<file path="config.mk">
export PLATFORM = asap7
export DESIGN_NAME = pdm_decoder_flat
export DESIGN_NICKNAME = d
export VERILOG_FILES = /design/src/rtl/pdm_decoder_if.sv /design/src/rtl/pdm_decoder.sv /design/src/flat_wrapper.sv
export SDC_FILE = /design/constraint.sdc
export NUM_CORES = 1
export LEC_CHECK = 0
export BUFFER_PORTS_ARGS = -buffer_cell BUFx2_ASAP7_75t_R
export CORE_MARGIN = 3
export CORE_UTILIZATION = 24
export CORNER = BC
export DETAILED_ROUTE_END_ITERATION = 12
export MAX_ROUTING_LAYER = M5
export SLEW_MARGIN = 20
export SYNTH_ARGS = -nofsm -noshare
export SYNTH_HDL_FRONTEND = slang
export SYNTH_SLANG_ARGS = --single-unit
</file>
<file path="constraint.sdc">
# times in ps, capacitances in fF
create_clock -name clk -period 380 [get_ports clk]
set_input_delay 0 -clock clk [delete_from_list [all_inputs] [get_ports clk]]
set_output_delay 0 -clock clk [all_outputs]
set_load 2 [all_outputs]
</file>
<file path="src/rtl/pdm_decoder_if.sv">
// Sample output channel of the PDM decoder: registered PCM sample with a
// valid/ready handshake plus the sticky overrun flag.
interface pdm_decoder_if #(
    parameter int unsigned WIDTH = 10
);
    logic [WIDTH-1:0] data;
    logic             valid;
    logic             ready;
    logic             overrun;

    // Producer side (the decoder)
    modport master (
        output data,
        output valid,
        output overrun,
        input  ready
    );

    // Consumer side (readback logic)
    modport slave (
        input  data,
        input  valid,
        input  overrun,
        output ready
    );
endinterface

</file>
<file path="src/rtl/pdm_decoder.sv">
// PDM decoder: synchronises a 1-bit PDM stream, counts ones over a boxcar window of
// 2^DECIM_LOG2 divided-clock samples and publishes the scaled, saturated count as a
// WIDTH-bit PCM sample through a valid/ready channel with a sticky overrun flag.
module pdm_decoder #(
    parameter int unsigned WIDTH       = 10,
    parameter int unsigned DECIM_LOG2  = 10,
    parameter int unsigned CLKDIV      = 1,
    parameter int unsigned SYNC_STAGES = 2
) (
    input  logic          clk,
    input  logic          rst,
    input  logic          i_en,
    input  logic          i_pdm_in,
    pdm_decoder_if.master o_pcm
);

    localparam int unsigned DivW = (CLKDIV > 1) ? $clog2(CLKDIV) : 1;
    localparam logic [DivW-1:0] DivLast = DivW'(CLKDIV - 1);

    // Synchroniser
    logic [SYNC_STAGES-1:0] r_sync;
    logic                   w_bit;

    // Sample divider and window state
    logic [DivW-1:0]       r_div;
    logic [DECIM_LOG2-1:0] r_win_cnt;
    logic [DECIM_LOG2:0]   r_acc;
    logic                  w_tick;
    logic                  w_win_end;
    logic [DECIM_LOG2:0]   w_sum;
    logic [WIDTH-1:0]      w_res;

    // Output channel state
    logic [WIDTH-1:0] r_data;
    logic             r_valid;
    logic             r_overrun;
    logic             w_xfer;

    assign w_bit = r_sync[SYNC_STAGES-1];

    // Synchroniser shift register; keeps running while decoding is disabled
    always_ff @(posedge clk) begin
        if (rst) begin
            r_sync <= '0;
        end else begin
            r_sync <= {r_sync[SYNC_STAGES-2:0], i_pdm_in};
        end
    end

    // A tick marks the cycle on which one synchronised bit enters the window
    assign w_tick    = i_en && (r_div == DivLast);
    assign w_win_end = w_tick && (r_win_cnt == '1);
    // Ones count including the bit accepted on this tick
    assign w_sum     = r_acc + {{DECIM_LOG2{1'b0}}, w_bit};

    // Divider counts 0..CLKDIV-1; held at zero while disabled so enable starts a full period
    always_ff @(posedge clk) begin
        if (rst || !i_en) begin
            r_div <= '0;
        end else if (w_tick) begin
            r_div <= '0;
        end else begin
            r_div <= r_div + DivW'(1);
        end
    end

    // Window position and running ones count; disable discards a partial window
    always_ff @(posedge clk) begin
        if (rst || !i_en) begin
            r_win_cnt <= '0;
            r_acc     <= '0;
        end else if (w_tick) begin
            r_win_cnt <= r_win_cnt + DECIM_LOG2'(1);
            r_acc     <= w_win_end ? '0 : w_sum;
        end
    end

    // Scale the window count to WIDTH bits by truncation; only a full all-ones window can
    // reach 2^WIDTH, which is clipped to full scale.
    if (DECIM_LOG2 >= WIDTH) begin : g_scale_down
        logic [DECIM_LOG2:0] w_shifted;
        assign w_shifted = w_sum >> (DECIM_LOG2 - WIDTH);
        assign w_res     = (|w_shifted[DECIM_LOG2:WIDTH]) ? '1 : w_shifted[WIDTH-1:0];
    end else begin : g_scale_up
        logic [WIDTH:0] w_shifted;
        assign w_shifted = {w_sum, {(WIDTH - DECIM_LOG2){1'b0}}};
        assign w_res     = w_shifted[WIDTH] ? '1 : w_shifted[WIDTH-1:0];
    end

    assign w_xfer = r_valid && o_pcm.ready;

    // Output register and handshake; a new sample always wins, losing an untaken one is flagged
    always_ff @(posedge clk) begin
        if (rst) begin
            r_data    <= '0;
            r_valid   <= 1'b0;
            r_overrun <= 1'b0;
        end else if (w_win_end) begin
            r_data  <= w_res;
            r_valid <= 1'b1;
            if (r_valid && !o_pcm.ready) begin
                r_overrun <= 1'b1;
            end
        end else if (w_xfer) begin
            r_valid <= 1'b0;
        end
    end

    assign o_pcm.data    = r_data;
    assign o_pcm.valid   = r_valid;
    assign o_pcm.overrun = r_overrun;

endmodule
</file>
<file path="src/flat_wrapper.sv">
// flat-port wrapper written by rule: the top's interface ports become plain ports
module pdm_decoder_flat 
#(
    parameter int unsigned WIDTH       = 10,
    parameter int unsigned DECIM_LOG2  = 10,
    parameter int unsigned CLKDIV      = 1,
    parameter int unsigned SYNC_STAGES = 2
)
  (clk, rst, i_en, i_pdm_in, o_pcm_data, o_pcm_valid, o_pcm_overrun, o_pcm_ready);
  pdm_decoder_if #(.WIDTH(WIDTH)) o_pcm_i ();
  input  logic clk;
  input  logic rst;
  input  logic i_en;
  input  logic i_pdm_in;
  output wire logic [$bits(o_pcm_i.data)-1:0] o_pcm_data;
  output wire logic [$bits(o_pcm_i.valid)-1:0] o_pcm_valid;
  output wire logic [$bits(o_pcm_i.overrun)-1:0] o_pcm_overrun;
  input wire logic [$bits(o_pcm_i.ready)-1:0] o_pcm_ready;
  assign o_pcm_data = o_pcm_i.data;
  assign o_pcm_valid = o_pcm_i.valid;
  assign o_pcm_overrun = o_pcm_i.overrun;
  assign o_pcm_i.ready = o_pcm_ready;
  pdm_decoder #(.WIDTH(WIDTH), .DECIM_LOG2(DECIM_LOG2), .CLKDIV(CLKDIV), .SYNC_STAGES(SYNC_STAGES)) u_core (.clk(clk), .rst(rst), .i_en(i_en), .i_pdm_in(i_pdm_in), .o_pcm(o_pcm_i));
endmodule
</file>
Word level (Yosys, flattened, before mapping) --
Index checks and enable logic that the tools add are counted.
Cells by class: equal/unequal tests 1, mux-type cells 4, add/subtract/negate cells 3, bitwise operators 1, $mul 0, div/mod/pow operators 0, order comparisons 0, reductions and logical operators 10, shift operators 0
Operators with widths (count):
- $add 11x1->11 | 1
- $mux 11 | 1
- $add 10x1->10 const B | 1
- $eq 10x10->1 const B | 1
- $mux 10 | 1
- $logic_and 1x1->1 | 4
- $logic_not 1->1 | 2
- $mux 1 | 2
- $reduce_and 2->1 | 1
- $reduce_bool 2->1 | 1
- $reduce_or 2->1 | 1
- $add 1x1->1 const B | 1
- $logic_or 1x1->1 | 1
- $not 1->1 | 1
Storage, ports and cells: memories 0, flip-flop bits (word level) 36, bits in latches 0, word-level logic and storage cells 26, memory bits (writable) 0, memory bits (read-only) 0, output and inout port bits 12

Longest topological paths before layout --
Gate-level depths: netlist of the first run.
word-level depth 4, depth in mapped cells 6, gate-level depth less buffers 4

Worst setup path before layout of the first run --
No wires, ideal clock.
path type register to register, start point register u_core.r_acc[0], end point register u_core.r_data[5] (netlist: u_core.o_pcm.data[5]), stages on the path, launching flop included 6, period minus slack after synthesis 197.5 ps, setup slack 182.5 ps, arrival time 182.3 ps, path buffers 1, cells stage by stage DFFHQNx1 > OR5x1 > BUFx6f > OR4x1 > XNOR2x2 > OA31x2
On the way: word-level cells in the longest chain between the ends 2
RTL lines:
- start: declaration | RTL line pdm_decoder.sv:27 | logic [DECIM_LOG2:0] r_acc;
- start signal: assignment | RTL line pdm_decoder.sv:74 | r_acc <= w_win_end ? '0 : w_sum;
- $add 11x1->11 | RTL line pdm_decoder.sv:54 | assign w_sum = r_acc + {{DECIM_LOG2{1'b0}}, w_bit};
- $mux 10 | RTL line pdm_decoder.sv:83 | assign w_res = (|w_shifted[DECIM_LOG2:WIDTH]) ? '1 : w_shifted[WIDTH-1:0];
- end signal: assignment | RTL line pdm_decoder.sv:99 | r_data <= w_res;
- end: declaration | RTL line pdm_decoder.sv:34 | logic [WIDTH-1:0] r_data;
Every way passes these cells. A chain may end at the register's enable or synchronous reset.

Worst setup path after layout of the first run --
start point register u_core.r_sync[1], end point register u_core.r_data[8] (netlist: u_core.o_pcm.data[8])
On the way: word-level cells in the longest chain between the ends 2
RTL lines:
- start: declaration | RTL line pdm_decoder.sv:21 | logic [SYNC_STAGES-1:0] r_sync;
- start signal: assignment | RTL line pdm_decoder.sv:46 | r_sync <= {r_sync[SYNC_STAGES-2:0], i_pdm_in};
- $add 11x1->11 | RTL line pdm_decoder.sv:54
- $mux 10 | RTL line pdm_decoder.sv:83
Every way passes these cells.

==> results of run 1 <==
## power groups by stage
stage | logic (mW) | clock network (mW) | registers [mW]
floorplan | 0.00815 | 0 | 0.149
global placement | 0.00892 | 0 | 0.149
detailed placement | 0.00891 | 0 | 0.149
CTS | 0.0112 | 0.125 | 0.144
global route | 0.0117 | 0.129 | 0.144
finish | 0.0111 | 0.123 | 0.144
## area by class of cell
cell class / instances / share of cell area (%)
multi-input cells: 136 / 47.0
flip-flops and latches: 36 / 33.1
well taps: 76 / 6.99
repair buffers: 27 / 6.20
clock buffers: 8 / 3.45
inverters: 23 / 3.17
tie cells: 1 / 0.138
## Yosys cell counts
cell type and instances:
DFFHQNx1 36, INVx1 23, OA21x2 20, AND3x1 14, AND2x2 12, OR3x1 12, NOR2x1 11, BUFx2 10
OR4x1 9, NAND2x1 7, XNOR2x2 7, AO32x1 5, OA31x2 5, OAI21x1 5, OR2x2 5, XOR2x2 5
NOR3x1 4, OR5x1 4, AO21x1 3, AND4x1 2, AND5x1 2, AOI21x1 2, BUFx3 2, BUFx6f 2
AO211x2 1, AO221x1 1, TIELOx1 1
## registers in the layout, indices dropped and copies added, names as in the netlist
| name | count |
|---|---|
| u_core.o_pcm.data | 10 |
| u_core.o_pcm.valid | 1 |
| u_core.o_pcm.overrun | 1 |
| u_core.r_div | 1 |
| u_core.r_acc | 11 |
| u_core.r_sync | 2 |
| u_core.r_win_cnt | 10 |
## repair_timing
| action | CTS | global route |
|---|---|---|
| endpoints found under the setup margin | 0 | 0 |
| endpoints found under the hold margin | 9 | 0 |
| setup buffers | 0 | 0 |
| hold buffers | 11 | 0 |
## worst max path at each step
stage                                 start                                end  slack [ps]  depth (start not counted)
4_1_cts        u_core.r_acc[0]$_SDFFE_PP0P_  u_core.o_pcm.data[5]$_SDFFE_PP0P_         174                          4
6_report        u_core.r_sync[1]$_SDFF_PP0_  u_core.o_pcm.data[8]$_SDFFE_PP0P_         173                          4
5_1_grt        u_core.r_acc[0]$_SDFFE_PP0P_  u_core.o_pcm.data[5]$_SDFFE_PP0P_         168                          4
2_1_floorplan  u_core.r_acc[0]$_SDFFE_PP0P_  u_core.o_pcm.data[5]$_SDFFE_PP0P_         183                          5
3_5_place_dp   u_core.r_acc[0]$_SDFFE_PP0P_  u_core.o_pcm.data[5]$_SDFFE_PP0P_         170                          4
3_3_place_gp   u_core.r_acc[0]$_SDFFE_PP0P_  u_core.o_pcm.data[8]$_SDFFE_PP0P_         172                          4
## per-stage QoR
step / std cells / power, mW / setup slack (ps) / instance area (µm²) / utilization, %
final: 307 / 0.278 / 173 / 31.7 / 28.9
after detailed placement: 288 / 0.158 / 170 / 29.8 / 27.2
after floorplan: 210 / 0.157 / 183 / 27.6 / -
after CTS: 307 / 0.280 / 174 / 31.7 / 28.9
after global placement: 288 / 0.158 / 172 / 29.8 / 27.2
after global routing: 307 / 0.284 / 168 / 31.7 / 28.9
## logic make-up after synthesis
| logic type | share of synthesized area [%] |
|---|---|
| flip-flops | 38.0 |
| other | 0.158 |
| XOR/XNOR | 6.96 |
| buffers and inverters | 7.96 |
| AND/OR/NAND/NOR | 28.2 |
| AO/OA/AOI/OAI | 18.7 |
## routing by layer
metal	wire length [µm]	part of all wire [%]	vias to the layer above	track usage (%)
M2	216	43	940	4.87
M5	15	3.0	0	0.686
M3	227	45	75	3.97
M6	0	0	0	-
M1	-	-	760	-
M4	41	8.2	15	1.09
M7	0	0	-	-
## critical path, delay by kind of cell (launching register included)
family	cells	cell delay [ps]
and+or+nand+nor	2	86
DFF	1	54
xor gates and xnor gates	1	31
AOI/OAI and AO/OA	1	26
==> qor.csv, run 1 <==
stage,metric,value,unit
status,status,"complete, no violations",
critical_path,worstPathArrival,242,ps
min_path,hold_end,u_core.o_pcm.valid$_SDFFE_PP0P_,
die,fp.dieArea,280,µm²
clock_network,cts-root-buf,BUFx4,
synthesis,synth.top_cell.area_share,38.0,%
clock_network,clk_latency,42,ps
routing,antenna_left,0,
clock_network,cts_tree,built,
flow_run,drv_cap,0,
critical_path,critPathLaunchType,register,
power,switchingPower,0.0573,mW
critical_path,timing.rr.end,u_core.o_pcm.data[8]$_SDFFE_PP0P_,
critical_path,reg2reg_depth,4,
clock_network,cts_sinks,36,
routing,routed_wirelength,501,µm
clock_network,cts_resized,0,
sta,finalCritPeriodShare,54.6,%
global_routing,grt_max_degree,21,
sta,fin_tns_setup,0,ps
clock_network,clkSlewWorstSetupHoldPaths,17,ps
synthesis,synth_area,27.6,µm²
synthesis,synth_cell_types,27,
critical_path,reg2reg_slack,173,ps
global_routing,first_global_vias,1665,
final_layout,area_growth,14.8,%
final_layout,ff_latch_area,10.5,µm²
clock_network,cts_buffers,5,
power,p_int,0.221,mW
sta,worst_clock_skew,2.09,ps
critical_path,endpoint_kind,register,
power,swShare,20.6,%
die,dieWidth,16.7,µm
final_layout,final_cell_mix,"DFFHQNx1, BUFx2, INVx1",
sta,setup_viol,0,
sta,drv_slew,0,
power,p_per_area,8770,nW/µm²
sta,relSlewSlack,76.4,%
synthesis,syn_inst,210,
routing,drcViolationCount,0,
synthesis,yosys_warnings,1,
final_layout,multi_input_area,14.9,µm²
synthesis,synth_nets,215,
sta,period_needed,207,ps
clock_network,cts_buffer_depth,2,
final_layout,drive_gt1_share,39.0,%
synthesis,ys_ff_latch,36,
placement,dp_hpwl,368,µm
routing,first_pass_iters,3,
sta,max_slew.worst_pin.slew,75.5,ps
clock_network,htree_levels,2,
placement,gp_congestion,0.578,
critical_path,cpMaxStageDelayCell,DFFHQNx1,
sta,hold-worst-slack,1.17,ps
synthesis,synth.yosys.seq_area_share,38.0,%
power,p_seq_share,51.8,%
power,pwr-share-clk,44.2,%
final_layout,diodes,0,
sta,max_clock_freq,4820,MHz
die,core-area,110,µm²
final_layout,fill_cells,493,
placement,port_buffers,16,
die,start_util,25.2,%
min_path,hold_path.startpoint,o_pcm_ready,
power,power.leakage,19.5,nW
min_path,hp-class,in -> reg,
critical_path,cp_cell_sequence,OR5x1 -> OR4x1 -> XNOR2x2 -> OA31x2,
synthesis,synth_area_leader_cell,DFFHQNx1,
routing,drt_iter0_drc,26,
global_routing,grt_pass1_wl,803,µm
critical_path,max_stage_delay,54,ps
global_routing,gr-usage-all-layers,2.82,%
sta,hold_viol_final,0,
routing,viasPerCell,5.83,
synthesis,syn_area_per_cell,0.132,µm²
final_layout,final_common_cell,DFFHQNx1,
critical_path,critPathRequiredTime,415,ps
final_layout,final_nets,235,
routing,num_vias,1790,
critical_path,r2r-start,u_core.r_sync[1]$_SDFF_PP0_,
die,rows,38,
die,die_h,16.7,µm
min_path,min_path_cells,5,
global_routing,grt_overflow_total,0,
power,vdd_drop_max,3.13,mV
critical_path,critPathMaxFanout,10,
sta,rsz0062_at_grt,false,
critical_path,crit_type,reg -> reg,
power,combinationalPowerShare,4.0,%
synthesis,synth.area.top_cells,"DFFHQNx1, OA21x2, AND3x1",
routing,wl_per_cell,1.63,µm
die,pin_count,17,
Power figures use the tool's default switching activity.
==> inputs of run 2 (changes only) <==
- clock period: 380 -> 210 ps (I/O delays scaled with it)
==> run 2 against run 1 <==
Setup slack got worse by 160 ps. Count of clock-buffer cells in the layout fell by 1. Total power rose by 69%. Final area rose by 2.1%. Sequential share of layout area fell by 0.69 points. Register-to-register slack got worse by 160 ps. Die area did not move. Clock power rose by 53%. Routed wire length rose by 0.60%. Via count rose by 4.4%. First-iteration DRC count fell by 23%. Critical path type unchanged.
==> qor.csv, run 2 (synthesis gave the netlist of run 1 again) <==
stage,metric,value,unit,change
clock_network,cts-root-buf,BUFx4,,
placement,port_buffers,16,,unchanged
die,pin_count,17,,unchanged
sta,finalCritPeriodShare,95.1,%,+41 points
final_layout,ff_latch_area,10.5,µm²,unchanged
final_layout,top_register,u_core.r_acc,,
sta,drv_slew,0,,unchanged
global_routing,grt_overflow_total,0,,unchanged
die,fp.dieArea,280,µm²,unchanged
clock_network,cts_tree,built,,
sta,relSlewSlack,75.9,%,-0.52 points
routing,routed_wirelength,504,µm,+0.60%
power,combinationalPowerShare,4.9,%,+0.9 points
critical_path,path_delay_family,simple AND/OR/NAND/NOR gates,,
placement,placed_cells,298,,+3.5%
clock_network,clkSlewWorstSetupHoldPaths,17,ps,about the same
clock_network,cts_sinks,36,,unchanged
sta,hold_viol_final,0,,unchanged
sta,max_clock_freq,5010,MHz,+3.9%
critical_path,cp_cell_sequence,OR3x1 -> OR5x1 -> AO221x1 -> AOI21x1 -> BUFx2,,
routing,first_pass_iters,3,,unchanged
critical_path,crit_buf_inv,1,,+1
critical_path,critPathLaunchType,register,,
power,p_per_area,14500,nW/µm²,+66%
final_layout,final_nets,245,,+4.3%
sta,max_slew.worst_pin.slew,77.1,ps,+1.66 ps
global_routing,grt_max_degree,21,,unchanged
critical_path,critPathRequiredTime,245,ps,-170 ps
clock_network,clk_latency,41,ps,about the same
min_path,hp-class,in -> reg,,
global_routing,grt_pass1_wl,817,µm,+1.7%
sta,rsz0062_at_grt,false,,
critical_path,cpMaxStageDelayCell,OR5x1,,
sta,fin_tns_setup,0,ps,unchanged
die,dieWidth,16.7,µm,unchanged
routing,drcViolationCount,0,,unchanged
critical_path,endpoint_kind,register,,
clock_network,cts_buffer_depth,2,,unchanged
routing,wl_per_cell,1.59,µm,-2.6%
power,p_int,0.366,mW,+66%
critical_path,critPathMaxFanout,11,,+1
placement,detailedPlace.worstSlack,18.1,ps,-152 ps
die,core-area,110,µm²,unchanged
clock_network,cts_buffers,5,,unchanged
final_layout,final_cell_mix,"DFFHQNx1, BUFx2, INVx1",,
sta,final.setup.worst_slack,10.3,ps,-162 ps
power,switchingPower,0.104,mW,+82%
critical_path,crit_type,reg -> reg,,
global_routing,gr-usage-all-layers,2.80,%,-0.022 points
sta,worst_clock_skew,2.76,ps,+0.672 ps
global_routing,first_global_vias,1692,,+1.6%
routing,viasPerCell,5.89,,+1.1%
power,vdd_drop_max,5.63,mV,+80%
final_layout,diodes,0,,unchanged
sta,period_needed,200,ps,-7.70 ps
die,die_h,16.7,µm,unchanged
power,pwr-share-clk,40.0,%,-4.2 points
power,p_seq_share,55.2,%,+3.4 points
placement,dp_hpwl,382,µm,+3.8%
die,start_util,25.2,%,unchanged
critical_path,worstPathArrival,235,ps,-7 ps
final_layout,finalNonFillerCells,317,,+3.3%
status,status,"complete, no violations",,
clock_network,cts_setup_buffers,0,,unchanged
final_layout,final_util,29.5,%,+0.61 points
final_layout,area_growth,17.2,%,
sta,setup_viol,0,,unchanged
flow_run,drv_cap,0,,unchanged
power,swShare,22.2,%,+1.6 points
final_layout,fill_cells,493,,unchanged
final_layout,multi_input_area,14.9,µm²,unchanged
routing,antenna_left,0,,unchanged
critical_path,max_stage_delay,56,ps,+2 ps
power,power.leakage,20.6,nW,+5.5%
placement,gp_congestion,0.597,,+3.4%
die,rows,38,,unchanged
final_layout,final_common_cell,DFFHQNx1,,
final_layout,drive_gt1_share,41.5,%,+2.5 points
routing,num_vias,1868,,+4.4%
final_layout,largest_reg_flops,11,,unchanged
routing,drt_iter0_drc,20,,-23%
clock_network,htree_levels,2,,unchanged
run 2: cell types whose count changed in the layout (fill, tap and decap cells not counted), sizes merged:
cell  previous run  this run
BUF             35        44
INV             23        24
run 2: final timing paths:
kind | from | cells past startpoint | slack, ps | end
min | o_pcm_ready | 5 | 1 | u_core.o_pcm.valid$_SDFFE_PP0P_
max | u_core.r_win_cnt[7]$_SDFFE_PP0P_ | 5 | 10 | u_core.o_pcm.data[9]$_SDFFE_PP0P_
min reg2reg | u_core.r_sync[0]$_SDFF_PP0_ | 1 | 35 | u_core.r_sync[1]$_SDFF_PP0_
max reg2reg | u_core.r_win_cnt[7]$_SDFFE_PP0P_ | 5 | 10 | u_core.o_pcm.data[9]$_SDFFE_PP0P_
run 2: through the flow:
stage               total power [mW]  hold slack [ps]  instance area (µm²)
floorplan                      0.284            -5.27                 27.6
global placement               0.288             11.1                 30.7
detailed placement             0.288             10.5                 30.7
CTS                            0.473             1.05                 32.4
global route                   0.481             2.38                 32.4
finish                         0.471             1.15                 32.4
run 2: worst reg2reg max path, stage by stage (launching register included):
cell and delay (ps):
DFFHQNx1 55, OR3x1 27, OR5x1 56, AO221x1 33, AOI21x1 9, BUFx2 13
run 2: repair_timing:
| action | in CTS | in global routing |
|---|---|---|
| hold buffers | 11 | 0 |
| gates resized for setup | 0 | 0 |
| endpoints found under the hold margin | 9 | 0 |
run 2: layer usage:
layer / routed length, µm / vias up / GRT usage [%]
M1: - / 780 / -
M2: 237 / 1000 / 5.43
M3: 208 / 72 / 3.62
M4: 44 / 16 / 1.02
M5: 13 / 0 / 0.462
M6: 0 / 0 / -
M7: 0 / - / -
run 2: cell type report:
type / instances / share of cell area [%]
Sequential cell: 36 / 32.4
Inverter: 23 / 3.11
Tap cell: 76 / 6.84
Timing Repair Buffer: 37 / 8.78
Tie cell: 1 / 0.135
Clock buffer: 7 / 2.52
Multi-Input combinational cell: 136 / 46.0
Clock inverter: 1 / 0.225
run 2: power groups by stage:
stage	logic [mW]	registers (mW)	clock network [mW]
6_report	0.0229	0.260	0.188
3_5_place_dp	0.0189	0.269	0
3_3_place_gp	0.0189	0.269	0
2_1_floorplan	0.0147	0.269	0
5_1_grt	0.0241	0.260	0.197
4_1_cts	0.0230	0.260	0.190
==> inputs of run 3 (changes only) <==
- PLACE_DENSITY_LB_ADDON: unset -> 0.15
- SETUP_SLACK_MARGIN: unset -> 30.0
==> run 3 against run 2 <==
The flow now finishes with violations (hold timing). Count of clock-buffer cells in the layout stayed put. Utilization is 1.0 points higher. Highest routed layer unchanged. Routed wire length is 16% higher. Die area stayed put. Maximum frequency is 13% higher. Worst hold slack worse by 1.7 ps. Critical endpoint unchanged. Final area is 3.5% higher.
==> qor.csv, run 3 (synthesis gave the netlist of run 1 again) <==
stage,metric,value,unit,change
routing,drt_iter0_drc,38,,+90%
global_routing,top_usage_layer,M2,,
sta,fin_tns_setup,0,ps,unchanged
flow_run,drv_cap,0,,unchanged
power,finalPower,0.475,mW,+0.82%
clock_network,cts_sinks,36,,unchanged
global_routing,gr-usage-all-layers,3.18,%,+0.38 points
min_path,hold_end,u_core.o_pcm.data[9]$_SDFFE_PP0P_,,
routing,antenna_left,0,,unchanged
sta,max_slew.worst_pin.slew,55.8,ps,-21.4 ps
critical_path,cp_cell_sequence,OR3x1 -> OR5x2 -> AO221x1 -> AOI21x1,,
power,swShare,22.6,%,+0.42 points
sta,finalCritPeriodShare,83.9,%,-11 points
global_routing,gr-usage-m2,6.15,%,+0.72 points
critical_path,critPathMaxFanout,10,,-1
power,switchingPower,0.107,mW,+2.7%
routing,routed_wirelength,586,µm,+16%
clock_network,cts_tree,built,,
routing,drcViolationCount,0,,unchanged
routing,first_pass_iters,4,,+1
status,status,finished with violations,,
critical_path,crit_type,reg -> reg,,
clock_network,htree_levels,2,,unchanged
power,p_seq_share,54.7,%,-0.5 points
final_layout,fin_area,33.5,µm²,+3.5%
sta,period_needed,176,ps,-23.5 ps
die,die_h,16.7,µm,unchanged
placement,dp_hpwl,415,µm,+8.7%
final_layout,diodes,0,,unchanged
power,combinationalPowerShare,5.2,%,+0.3 points
placement,gp_congestion,0.576,,-3.6%
global_routing,grt_pass1_wl,902,µm,+10%
clock_network,clk_latency,43,ps,about the same
critical_path,timing.rr.end,u_core.o_pcm.data[9]$_SDFFE_PP0P_,,
placement,place_area,30.9,µm²,+0.62%
placement,placed_cells,300,,+0.67%
critical_path,endpoint_kind,register,,
sta,drv_slew,0,,unchanged
final_layout,final_nets,254,,+3.7%
sta,rsz0062_at_grt,true,,
die,pin_count,17,,unchanged
sta,setup_viol,0,,unchanged
critical_path,cpMaxStageDelayCell,DFFHQNx2,,
critical_path,critPathRequiredTime,245,ps,about the same
critical_path,max_stage_delay,52,ps,-4 ps
status,violations,hold timing,,
power,pwr-share-clk,40.1,%,about the same
power,power.leakage,22.1,nW,+7.6%
global_routing,grt_overflow_total,0,,unchanged
critical_path,worstPathArrival,211,ps,-23 ps
critical_path,r2r-start,u_core.r_win_cnt[2]$_SDFFE_PP0P_,,
sta,max_clock_freq,5680,MHz,+13%
sta,hold-worst-slack,-0.537,ps,-1.68 ps
sta,worst_clock_skew,3.25,ps,+0.487 ps
die,rows,38,,unchanged
final_layout,finalNonFillerCells,326,,+2.8%
die,core-area,110,µm²,unchanged
global_routing,use_m3,4.30,%,+0.68 points
global_routing,first_global_vias,1701,,+0.53%
final_layout,area_growth,21.3,%,
routing,viasPerCell,5.86,,-0.52%
final_layout,final_cell_mix,"DFFHQNx1, BUFx2, INVx1",,
clock_network,cts_buffers,5,,unchanged
sta,hold_viol_final,1,,+1
clock_network,cts-root-buf,BUFx4,,
clock_network,clkSlewWorstSetupHoldPaths,19,ps,+2 ps
min_path,min_path_cells,5,,unchanged
min_path,hold_path.startpoint,rst,,
final_layout,drive_gt1_share,45.6,%,+4.1 points
routing,num_vias,1911,,+2.3%
die,dieWidth,16.7,µm,unchanged
routing,wl_per_cell,1.80,µm,+13%
die,fp.dieArea,280,µm²,unchanged
critical_path,reg2reg_slack,34,ps,+23 ps
global_routing,grt_use_m4,0.869,%,-0.15 points
clock_network,cts_buffer_depth,2,,unchanged
sta,relSlewSlack,82.6,%,+6.7 points
critical_path,reg2reg_depth,4,,-1
power,p_per_area,14200,nW/µm²,-2.6%
final_layout,final_common_cell,DFFHQNx1,,
die,start_util,25.2,%,unchanged
final_layout,top_register,u_core.r_acc,,
power,p_int,0.368,mW,+0.28%
placement,port_buffers,16,,unchanged
final_layout,largest_reg_flops,11,,unchanged
global_routing,grt_max_degree,21,,unchanged
critical_path,critPathLaunchType,register,,
min_path,hp-class,in -> reg,,
power,vdd_drop_max,3.61,mV,-36%
[run 3: cell types whose count changed in the layout (fill, tap and decap cells not counted), sizes merged]
cell / previous run / this run
BUF: 44 / 52
XNOR2: 7 / 8
[run 3: cell type report]
| cell class | count | area, µm² |
|---|---|---|
| Clock buffer | 7 | 0.816 |
| Tie cell | 1 | 0.0437 |
| Clock inverter | 1 | 0.0729 |
| Multi-Input combinational cell | 137 | 15.3 |
| Timing Repair Buffer | 45 | 3.54 |
| Tap cell | 76 | 2.22 |
| Sequential cell | 36 | 10.5 |
| Fill cell | 513 | 76.2 |
| Inverter | 23 | 1.01 |
[run 3: worst max path at each step]
| stage | from | to | slack (ps) | cells past startpoint |
|---|---|---|---|---|
| floorplan | u_core.r_sync[1]$_SDFF_PP0_ | u_core.o_pcm.data[7]$_SDFFE_PP0P_ | 16 | 6 |
| global placement | u_core.r_win_cnt[2]$_SDFFE_PP0P_ | u_core.r_acc[2]$_SDFFE_PP0P_ | 19 | 4 |
| finish | u_core.r_win_cnt[2]$_SDFFE_PP0P_ | u_core.o_pcm.data[9]$_SDFFE_PP0P_ | 34 | 4 |
| detailed placement | u_core.r_win_cnt[2]$_SDFFE_PP0P_ | u_core.o_pcm.data[9]$_SDFFE_PP0P_ | 19 | 4 |
| global route | u_core.r_win_cnt[2]$_SDFFE_PP0P_ | u_core.o_pcm.data[9]$_SDFFE_PP0P_ | 28 | 4 |
| CTS | u_core.r_win_cnt[2]$_SDFFE_PP0P_ | u_core.o_pcm.data[9]$_SDFFE_PP0P_ | 29 | 4 |
[run 3: per-stage QoR]
step | utilization, % | setup slack (ps)
2_1_floorplan | - | 15.9
4_1_cts | 30.1 | 29.1
3_3_place_gp | 28.2 | 18.9
6_report | 30.6 | 33.8
5_1_grt | 30.6 | 28.5
3_5_place_dp | 28.2 | 19.2
[run 3: critical path: cells and delay by family, from the launching register on]
| family | cells | cell delay [ps] |
|---|---|---|
| compound gates | 2 | 38 |
| simple gates | 2 | 78 |
| flops | 1 | 52 |
[run 3: layer usage]
metal | wire [µm] | vias up
M2 | 278 | 1033
M1 | - | 798
M3 | 259 | 68
M5 | 9 | 0
M6 | 0 | 0
M7 | 0 | -
M4 | 38 | 12
[run 3: power groups by stage]
stage / registers (mW) / logic (mW) / clock network (mW)
after CTS: 0.260 / 0.0245 / 0.195
after detailed placement: 0.270 / 0.0187 / 0
after global routing: 0.259 / 0.0262 / 0.202
after global placement: 0.270 / 0.0190 / 0
final: 0.260 / 0.0247 / 0.190
after floorplan: 0.269 / 0.0147 / 0
[run 3: what timing repair did]
action	CTS	global route
endpoints found under the hold margin	9	1
endpoints found under the setup margin	16	8
pin swaps	0	2
gates cloned	0	1
setup buffers	4	2
hold buffers	10	1
gates resized for setup	3	2
